<file path="config.mk">
export PLATFORM = asap7
export DESIGN_NAME = booth2_mul_seq_iter_flat
export DESIGN_NICKNAME = d
export VERILOG_FILES = /design/src/rtl/booth2_mul_seq_iter_if.sv /design/src/rtl/booth2_mul_seq_iter.sv /design/src/flat_wrapper.sv
export SDC_FILE = /design/constraint.sdc
export NUM_CORES = 1
export LEC_CHECK = 0
export ABC_AREA = 1
export BUFFER_PORTS_ARGS = -buffer_cell BUFx2_ASAP7_75t_R
export CAP_MARGIN = 20
export CORE_UTILIZATION = 57
export CORNER = BC
export CTS_CLUSTER_DIAMETER = 50
export DETAILED_ROUTE_END_ITERATION = 12
export PLACE_DENSITY = 0.8
export SYNTH_ARGS = -nofsm -noshare
export SYNTH_HDL_FRONTEND = slang
export SYNTH_SLANG_ARGS = --single-unit
</file>
<file path="constraint.sdc">
# times in ps, capacitances in fF
create_clock -name clk -period 335 [get_ports clk]
set_input_delay 16.75 -clock clk [delete_from_list [all_inputs] [get_ports clk]]
set_output_delay 16.75 -clock clk [all_outputs]
set_load 0.5 [all_outputs]
</file>
<file path="src/rtl/booth2_mul_seq_iter_if.sv">
// Operand/product handshake bundle for the sequential Booth-2 multiplier.
// No latency of its own; valid/ready on both the operand and product sides.
interface booth2_mul_seq_iter_if #(
    parameter int MUL_IN_WD = 32
);
    logic                   val_i;
    logic                   rdy_o;
    logic                   sgn_i;
    logic [MUL_IN_WD-1:0]   ai;
    logic [MUL_IN_WD-1:0]   bi;
    logic                   flush_i;
    logic                   val_o;
    logic                   rdy_i;
    logic [2*MUL_IN_WD-1:0] prod_o;
    logic                   busy_o;

    modport master (
        output val_i, sgn_i, ai, bi, flush_i, rdy_i,
        input  rdy_o, val_o, prod_o, busy_o
    );

    modport slave (
        input  val_i, sgn_i, ai, bi, flush_i, rdy_i,
        output rdy_o, val_o, prod_o, busy_o
    );
endinterface

</file>
<file path="src/rtl/booth2_mul_seq_iter.sv">
// Sequential radix-4 Booth multiplier retiring PP_PER_CYC digits per clock; result N_ITER cycles after accept.
// Product is held in DONE until rdy_i; operands are accepted only in IDLE.
module booth2_mul_seq_iter #(
    parameter int MUL_IN_WD  = 32,
    parameter int PP_PER_CYC = 1
) (
    input  logic clk,
    input  logic rst,
    booth2_mul_seq_iter_if.slave bus
);
    localparam int NDIG   = MUL_IN_WD / 2 + 1;
    localparam int N_ITER = (NDIG + PP_PER_CYC - 1) / PP_PER_CYC;
    localparam int CNT_WD = $clog2(N_ITER) + 1;
    localparam int EXT_WD = MUL_IN_WD + 2;
    localparam int BSH_WD = EXT_WD + 1;
    localparam int ACC_WD = 2 * MUL_IN_WD + 4;

    typedef enum logic [1:0] {
        S_IDLE = 2'd0,
        S_CALC = 2'd1,
        S_DONE = 2'd2
    } state_t;

    state_t                 r_state;
    state_t                 w_state_nxt;
    logic [CNT_WD-1:0]      r_cnt;
    logic [ACC_WD-1:0]      r_acc;
    logic [ACC_WD-1:0]      r_a_sh;
    logic [BSH_WD-1:0]      r_b_sh;
    logic [2*MUL_IN_WD-1:0] r_prod;
    logic [ACC_WD-1:0]      w_acc_nxt;
    logic [EXT_WD-1:0]      w_a_ext;
    logic [EXT_WD-1:0]      w_b_ext;
    logic                   w_accept;
    logic                   w_last;

    assign w_a_ext  = {{2{bus.sgn_i & bus.ai[MUL_IN_WD-1]}}, bus.ai};
    assign w_b_ext  = {{2{bus.sgn_i & bus.bi[MUL_IN_WD-1]}}, bus.bi};
    assign w_accept = (r_state == S_IDLE) && bus.val_i && !bus.flush_i;
    assign w_last   = (r_state == S_CALC) && (r_cnt == CNT_WD'(N_ITER - 1));

    always_ff @(posedge clk) begin
        if (rst) begin
            r_state <= S_IDLE;
        end else begin
            r_state <= w_state_nxt;
        end
    end

    always_comb begin
        w_state_nxt = r_state;
        case (r_state)
            S_IDLE:  if (w_accept) w_state_nxt = S_CALC;
            S_CALC:  if (w_last) w_state_nxt = S_DONE;
            S_DONE:  if (bus.rdy_i) w_state_nxt = S_IDLE;
            default: w_state_nxt = S_IDLE;
        endcase
        if (bus.flush_i) w_state_nxt = S_IDLE;
    end

    always_comb begin
        bus.rdy_o  = (r_state == S_IDLE);
        bus.busy_o = (r_state == S_CALC);
        bus.val_o  = (r_state == S_DONE);
        bus.prod_o = r_prod;
    end

    // r_b_sh[0] is B[-1]; r_a_sh already carries the 4^i weight of digit 0 this cycle.
    always_comb begin
        logic [2:0]        w_trip;
        logic [ACC_WD-1:0] w_mag;
        logic              w_neg;
        w_acc_nxt = r_acc;
        w_trip    = 3'b000;
        w_mag     = '0;
        w_neg     = 1'b0;
        for (int k = 0; k < PP_PER_CYC; k++) begin
            w_trip = r_b_sh[2*k +: 3];
            w_mag  = '0;
            w_neg  = 1'b0;
            case (w_trip)
                3'b001, 3'b010: w_mag = r_a_sh << (2 * k);
                3'b011:         w_mag = r_a_sh << (2 * k + 1);
                3'b100: begin
                    w_mag = r_a_sh << (2 * k + 1);
                    w_neg = 1'b1;
                end
                3'b101, 3'b110: begin
                    w_mag = r_a_sh << (2 * k);
                    w_neg = 1'b1;
                end
                default: begin
                    w_mag = '0;
                    w_neg = 1'b0;
                end
            endcase
            if ((int'(r_cnt) * PP_PER_CYC + k) >= NDIG) begin
                w_mag = '0;
                w_neg = 1'b0;
            end
            w_acc_nxt = w_acc_nxt + (w_mag ^ {ACC_WD{w_neg}}) + ACC_WD'(w_neg);
        end
    end

    always_ff @(posedge clk) begin
        if (rst) begin
            r_cnt  <= '0;
            r_acc  <= '0;
            r_a_sh <= '0;
            r_b_sh <= '0;
            r_prod <= '0;
        end else if (w_accept) begin
            r_cnt  <= '0;
            r_acc  <= '0;
            r_a_sh <= {{(ACC_WD - EXT_WD){w_a_ext[EXT_WD-1]}}, w_a_ext};
            r_b_sh <= {w_b_ext, 1'b0};
        end else if ((r_state == S_CALC) && !bus.flush_i) begin
            r_cnt  <= r_cnt + 1'b1;
            r_acc  <= w_acc_nxt;
            r_a_sh <= r_a_sh << (2 * PP_PER_CYC);
            r_b_sh <= $signed(r_b_sh) >>> (2 * PP_PER_CYC);
            if (w_last) r_prod <= w_acc_nxt[2*MUL_IN_WD-1:0];
        end
    end
endmodule

</file>
<file path="src/flat_wrapper.sv">
// flat-port wrapper written by rule: the top's interface ports become plain ports
module booth2_mul_seq_iter_flat 
#(
    parameter int MUL_IN_WD  = 32,
    parameter int PP_PER_CYC = 1
)
  (clk, rst, bus_val_i, bus_sgn_i, bus_ai, bus_bi, bus_flush_i, bus_rdy_i, bus_rdy_o, bus_val_o, bus_prod_o, bus_busy_o);
  booth2_mul_seq_iter_if #(.MUL_IN_WD(MUL_IN_WD)) bus_i ();
  input  logic clk;
  input  logic rst;
  input wire logic [$bits(bus_i.val_i)-1:0] bus_val_i;
  input wire logic [$bits(bus_i.sgn_i)-1:0] bus_sgn_i;
  input wire logic [$bits(bus_i.ai)-1:0] bus_ai;
  input wire logic [$bits(bus_i.bi)-1:0] bus_bi;
  input wire logic [$bits(bus_i.flush_i)-1:0] bus_flush_i;
  input wire logic [$bits(bus_i.rdy_i)-1:0] bus_rdy_i;
  output wire logic [$bits(bus_i.rdy_o)-1:0] bus_rdy_o;
  output wire logic [$bits(bus_i.val_o)-1:0] bus_val_o;
  output wire logic [$bits(bus_i.prod_o)-1:0] bus_prod_o;
  output wire logic [$bits(bus_i.busy_o)-1:0] bus_busy_o;
  assign bus_i.val_i = bus_val_i;
  assign bus_i.sgn_i = bus_sgn_i;
  assign bus_i.ai = bus_ai;
  assign bus_i.bi = bus_bi;
  assign bus_i.flush_i = bus_flush_i;
  assign bus_i.rdy_i = bus_rdy_i;
  assign bus_rdy_o = bus_i.rdy_o;
  assign bus_val_o = bus_i.val_o;
  assign bus_prod_o = bus_i.prod_o;
  assign bus_busy_o = bus_i.busy_o;
  booth2_mul_seq_iter #(.MUL_IN_WD(MUL_IN_WD), .PP_PER_CYC(PP_PER_CYC)) u_core (.clk(clk), .rst(rst), .bus(bus_i));
endmodule
</file>
==> results.cfg, run 1 <==
[cells_and_area]
diodes = 0
finalNetCount = 3592
fillers = 2337
final_common_cell = BUFx3
area_delta_synth_final_pct = 24.8
layout_common_cells = 451 x BUFx3, 418 x INVx1, 415 x AOI21x1
multi_input_area_um2 = 225
postLayoutCellArea_um2 = 396
drive_above_1_share_pct = 35.2
seqCellArea_um2 = 68.5

[route]
drtIter0Drc = 541
drc = 0
wl_mm = 8.94
ant_nets = 0
viasPerCell = 7.59
vias = 28106
firstDrtPassIters = 4
post_drt_wl_per_cell_um = 2.41

[placed_design]
pre_cts_slack_ps = -32.8
dp_hpwl_mm = 6.92
gp_congestion = 0.660
port_buffers = 136
placed_area_um2 = 363

[min_path]
holdPathStages = 5
min_to = u_core.r_b_sh[1]
hold_class = in -> reg
holdCritStartpoint = bus_bi[0]

[critical_path]
critPathRequiredTime_ps = 384
cp-start-kind = flop
endpoint_kind = flop
r2r-end = u_core.bus.prod_o[53]
worstReg2RegStart = u_core.r_cnt[0]
crit_arrival_ps = 415
r2r_slack_ps = -31
crit_fanout = 9
rr_worst_depth = 19
critPathKind = reg -> reg

[run]
max_cap_violations = 0

[cts]
clockBufferDepth = 3
htree_num_levels = 1
clock_latency_ps = 69
cts_tree = done
cts.sinks = 235
cts_root_buf = BUFx8
clkSlewWorstSetupHoldPaths_ps = 14
numCtsBuffers = 15

[sta]
worst_pin_slew_ps = 219
min_period_ps = 366
finalHoldViolations = 0
rsz0062_at_grt = yes
slew_viol_final = 0
relSlewSlack_pct = 31.6
setup_violations = 108
tns_ps = -2403
fmax_ghz = 2.73
fin_ws_ps = -30.9
skew_ps = 8.40
period_share_pct = 109

[floorplanning]
num_rows = 87
die_area_um2 = 656
fp.dieH_um = 25.6
io_pins = 137
start_util_pct = 57.4
fp.coreArea_um2 = 553
die_w_um = 25.6

[synth]
syn_area_per_cell_um2 = 0.112
syn-instance-count = 2832
synth_cell_types = 32
seq_area_frac_synth_pct = 21.6
synth.net_count = 2903
synth-seq-cells = 235
yosys_warnings = 1
synthesis.area_um2 = 318

[global_routing]
grt_max_degree = 72
grt_pass1_vias = 25542
grt_usage_pct = 16.0
overflow = 0
grt_pass1_wl_mm = 13.4

[run_status]
status = finished, violations left
violations = setup timing

[power_and_ir_drop]
vdd_drop_max_mv = 4.44
power_leakage_nw = 292
p_per_area_mw_per_mm2 = 7010
-- cell families after synthesis --
family | count (synthesis) | share of synthesized area, %
compound gates | 1056 | 38.0
xor+xnor | 54 | 2.77
fa+ha+maj | 1 | 0.0643
flops | 235 | 21.6
buf+inv | 570 | 9.38
simple gates | 916 | 28.2
-- metrics by stage --
stage          cells  power, mW  hold slack, ps  util (%)
3_3_place_gp    3414       1.76            30.5      65.6
6_report        3703       2.78            7.87      71.7
3_5_place_dp    3414       1.77            30.6      65.6
4_1_cts         3659       2.75           0.880      70.4
2_1_floorplan   2832       1.63            12.0         -
5_1_grt         3703       2.83            5.28      71.7
-- synth_stat cells, drive strengths merged --
library cell / count / area [µm²]
AND3: 9 / 0.787
XOR2: 41 / 6.58
AND2: 92 / 8.05
AO221: 17 / 2.48
OAI22: 24 / 3.50
XNOR2: 13 / 2.23
OAI21: 297 / 34.6
OA21: 26 / 2.65
BUF: 138 / 10.8
AOI221: 16 / 3.27
AO22: 9 / 1.18
OR5: 2 / 0.233
OA211: 16 / 1.87
DFFHQN: 235 / 68.5
NOR3: 2 / 0.321
AOI211: 1 / 0.175
INV: 432 / 19.0
AO21: 173 / 15.1
NAND2: 497 / 46.6
NOR2: 288 / 29.5
FA: 1 / 0.204
NAND3: 26 / 4.30
AO32: 62 / 7.23
AOI21: 415 / 48.4
-- report_power, final --
part | internal (mW) | switching [mW]
clock | 0.511 | 0.432
combinational | 0.305 | 0.399
sequential | 1.10 | 0.0354
total | 1.91 | 0.867
-- registers in the layout, summed over array words and instances (netlist names) --
signal / cells
u_core.bus.prod_o: 64
u_core.r_cnt: 6
u_core.r_state: 2
u_core.r_acc: 64
u_core.r_a_sh: 64
u_core.r_b_sh: 35
-- worst max-delay path by stage --
stage | from | to | slack, ps | cells past startpoint
floorplan | u_core.r_cnt[0] | u_core.r_acc[26] | -9 | 16
detailed placement | u_core.r_b_sh[2] | u_core.bus.prod_o[59] | -33 | 19
finish | u_core.r_cnt[0] | u_core.bus.prod_o[53] | -31 | 19
CTS | u_core.r_b_sh[1] | u_core.r_acc[41] | -23 | 15
global placement | u_core.r_b_sh[2] | u_core.bus.prod_o[59] | -28 | 19
global route | u_core.r_b_sh[1] | u_core.r_acc[58] | -38 | 19
-- critical path, stage by stage, from the launching register on --
cell	delay (ps)
DFFHQNx1	42
NAND2x1	17
OAI21x1	14
BUFx3	21
NAND3x2	23
BUFx6f	21
BUFx12f	17
NAND2x1	8
AOI21x1	15
NOR2x2	17
NAND2x2	19
NOR2x2	17
BUFx3	17
AOI21x1	14
OAI21x1	17
AOI21x1	14
INVx1	9
OAI21x1	10
NAND2x1	14
AOI21x1	11
-- final cells by class --
type | instances | share of cell area, %
well taps | 174 | 1.28
flip-flops and latches | 235 | 17.3
multi-input cells | 2027 | 56.7
clock buffers | 19 | 1.46
clock inverters | 6 | 0.217
repair buffers | 810 | 18.2
inverters | 432 | 4.82
-- repair_timing --
action                     4_1_cts  5_1_grt
gates resized for setup         58       49
hold endpoints to repair        81        0
gates cloned                     7        0
hold buffers                   143        0
setup buffers                   70       44
setup endpoints to repair      109      110
pin swaps                       95       96
-- routing by layer --
layer	part of all wire, %	vias up	routed length [µm]	global-route usage (%)
M3	50	2261	4430	32.8
M5	2.6	8	230	2.79
M1	-	10630	-	-
M7	0	-	0	0
M2	33	14975	2990	38.2
M6	0.18	0	16	0
M4	14	232	1270	3.90
No activity file was read; power rests on OpenSTA's default activity.
==> run 2: changes to the inputs <==
--- a/config.mk
+++ b/config.mk
@@ -5,7 +5,7 @@
 export SDC_FILE = /design/constraint.sdc
 export NUM_CORES = 1
 export LEC_CHECK = 0
-export ABC_AREA = 1
+export ABC_AREA = 0
 export BUFFER_PORTS_ARGS = -buffer_cell BUFx2_ASAP7_75t_R
 export CAP_MARGIN = 20
 export CORE_UTILIZATION = 57
==> run 2 against run 1 <==
The flow still finishes with violations (setup timing). Power grew 10%. Clock skew is 0.49 ps higher. Register-to-register slack worse by 69 ps. Largest power group unchanged. Design area is 27% higher. Sequential power about the same. Critical path type unchanged. Critical path depth down 2. Fmax down 16%. Combinational power is 49% higher. Sequential share of layout area down 3.7 points.
==> results.cfg, run 2 <==
[run_status]
status = finished, violations left
violations = setup timing

[power_and_ir_drop]
p_per_area_mw_per_mm2 = 6080
p_seq_share_pct = 36.9
internal_power_mw = 2.10
switchingPower_mw = 0.969
p_clk_share_pct = 28.9
power_leakage_nw = 419
combPwrFrac_pct = 34.2
switching_share_pct = 31.5
vdd_drop_max_mv = 8.98

[cts]
clock_latency_ps = 70
cts_root_buf = BUFx8
cts.sinks = 235
numCtsBuffers = 15
htree_num_levels = 1
clockBufferDepth = 3
clkSlewWorstSetupHoldPaths_ps = 15
cts_tree = done

[global_routing]
overflow = 0
grt_usage_pct = 16.8
grt_max_degree = 64
grtUsagem3_pct = 30.9
m4_usage_pct = 8.33
grt_pass1_wl_mm = 18.4
grt.m2_usage_pct = 41.2
grt_pass1_vias = 34724
grt_busiest_layer = M2

[cells_and_area]
area_delta_synth_final_pct = 22.3
postLayoutCellArea_um2 = 505
layout_common_cells = 682 x BUFx3, 338 x BUFx2, 303 x OA21x2
seqCellArea_um2 = 68.6
drive_above_1_share_pct = 50.6
finish.utilization_pct = 70.3
final_common_cell = BUFx3
diodes = 0
multi_input_area_um2 = 309
fin_cells = 4641
fillers = 3547
finalNetCount = 4456

[route]
wl_mm = 12.4
viasPerCell = 8.87
drtIter0Drc = 1517
ant_nets = 0
post_drt_wl_per_cell_um = 2.68
firstDrtPassIters = 5
vias = 41164
drc = 0

[sta]
rsz0062_at_grt = yes
min_period_ps = 434
skew_ps = 8.89
setup_violations = 114
slew_viol_final = 0
relSlewSlack_pct = 60.1
fmax_ghz = 2.30
finalHoldViolations = 0
fin_ws_ps = -99.5
worst_pin_slew_ps = 128
period_share_pct = 130

[critical_path]
endpoint_kind = flop
crit_buf_inv = 6
critPathTopFamily = buffers and inverters
slowest_delay_ps = 44
critPathRequiredTime_ps = 392
crit_chain = BUFx6f > BUFx12f > OR2x6 > AND2x6 > BUFx12f > BUFx12f > BUFx3 > XNOR2x2 > AND2x2 > XNOR2x2 > AO221x1 > AO222x2 > OR4x1 > BUFx3 > XNOR2x2 > OA21x2 > NOR2x1
crit_fanout = 28
crit_arrival_ps = 491
slowest_stage = DFFHQNx2
cp-start-kind = flop
critPathKind = reg -> reg

[synth]
ys.flop_type = DFFHQNx1
seq_area_frac_synth_pct = 16.6
synth_common_cells = 364 x BUFx2, 303 x OA21x2, 277 x AND2x2
syn-instance-count = 3601
yosysTopAreaCell = DFFHQNx1
syn_area_per_cell_um2 = 0.115
synth.top_cell.area_share_pct = 16.6
synth-seq-cells = 235
synth_most_common_cell = BUFx2
synth_cell_types = 47
synth.net_count = 3672
yosys_warnings = 1
synth_async_sr_flop_share_pct = 0
synth.area.top_cells = DFFHQNx1 17%, OA21x2 7.5%, BUFx2 6.4%
synthesis.area_um2 = 413

[floorplanning]
fp.coreArea_um2 = 719
die_w_um = 28.9
num_rows = 99
start_util_pct = 57.5
die_area_um2 = 836
fp.dieH_um = 28.9
io_pins = 137

[run]
max_cap_violations = 0

[min_path]
hold_class = in -> reg

[placed_design]
place_inst = 4352
pre_cts_slack_ps = -93.2
placed_area_um2 = 474
gp_congestion = 0.658
dp_hpwl_mm = 9.13
port_buffers = 136
[run 2: layer usage]
| metal | wire length, µm | vias up |
|---|---|---|
| M1 | - | 15175 |
| M2 | 3960 | 21140 |
| M3 | 5540 | 4510 |
| M4 | 2710 | 305 |
| M5 | 215 | 34 |
| M6 | 30 | 0 |
| M7 | 0 | - |
[run 2: worst paths after layout]
| path | depth (start not counted) | startpoint | end | slack [ps] |
|---|---|---|---|---|
| setup / recovery | 17 | u_core.r_b_sh[1] | u_core.bus.prod_o[62] | -99 |
| hold / removal | 5 | bus_ai[25] | u_core.r_a_sh[25] | 3 |
| setup reg to reg | 17 | u_core.r_b_sh[1] | u_core.bus.prod_o[62] | -99 |
| hold reg to reg | 1 | u_core.r_a_sh[63] | u_core.r_a_sh[63] | 43 |
[run 2: per-stage QoR]
| stage | setup TNS, ps | power [mW] | hold slack, ps |
|---|---|---|---|
| after global placement | -7091 | 2.11 | 37.1 |
| after global routing | -9101 | 3.13 | 0.889 |
| after CTS | -6955 | 3.04 | 0.136 |
| after detailed placement | -7442 | 2.11 | 37.9 |
| after floorplan | -8232 | 1.88 | 20.4 |
| final | -8460 | 3.07 | 3.14 |
[run 2: cell type report]
cell class                      instances  area share (%)
Timing Repair inverter                  1          0.0173
Sequential cell                       235            13.6
Multi-Input combinational cell       2767            61.2
Tap cell                              248            1.43
Clock buffer                           19            1.04
Clock inverter                          6           0.211
Inverter                              223            1.97
Timing Repair Buffer                 1142            20.5
[run 2: cell families after synthesis]
group / count (synthesis) / synth area share [%]
AO/OA/AOI/OAI: 1184 / 35.2
XOR/XNOR: 179 / 6.98
adder cells (fa/ha/maj): 6 / 0.208
buffers and inverters: 609 / 9.34
flip-flops: 235 / 16.6
AND/OR/NAND/NOR: 1388 / 31.7
[run 2: worst register-to-register path, stage by stage (launching register included)]
cell	delay, ps
DFFHQNx2	44
BUFx6f	21
BUFx12f	20
OR2x6	33
AND2x6	23
BUFx12f	21
BUFx12f	27
BUFx3	19
XNOR2x2	22
AND2x2	15
XNOR2x2	26
AO221x1	24
AO222x2	31
OR4x1	35
BUFx3	18
XNOR2x2	18
OA21x2	17
NOR2x1	8
[run 2: power by group through the flow]
| stage | Clock [mW] | Combinational (mW) | Sequential [mW] |
|---|---|---|---|
| final | 0.889 | 1.05 | 1.13 |
| after global routing | 0.918 | 1.08 | 1.13 |
| after CTS | 0.889 | 1.02 | 1.13 |
| after detailed placement | 0 | 0.948 | 1.17 |
| after global placement | 0 | 0.940 | 1.17 |
| after floorplan | 0 | 0.723 | 1.16 |
[run 2: what timing repair did]
item                       4_1_cts  5_1_grt
setup endpoints to repair      112      115
hold buffers                   200        0
setup buffers                   24       27
resized for setup               59       34
pin swaps                       42       73
hold endpoints to repair        70        0
cloned                           8        9
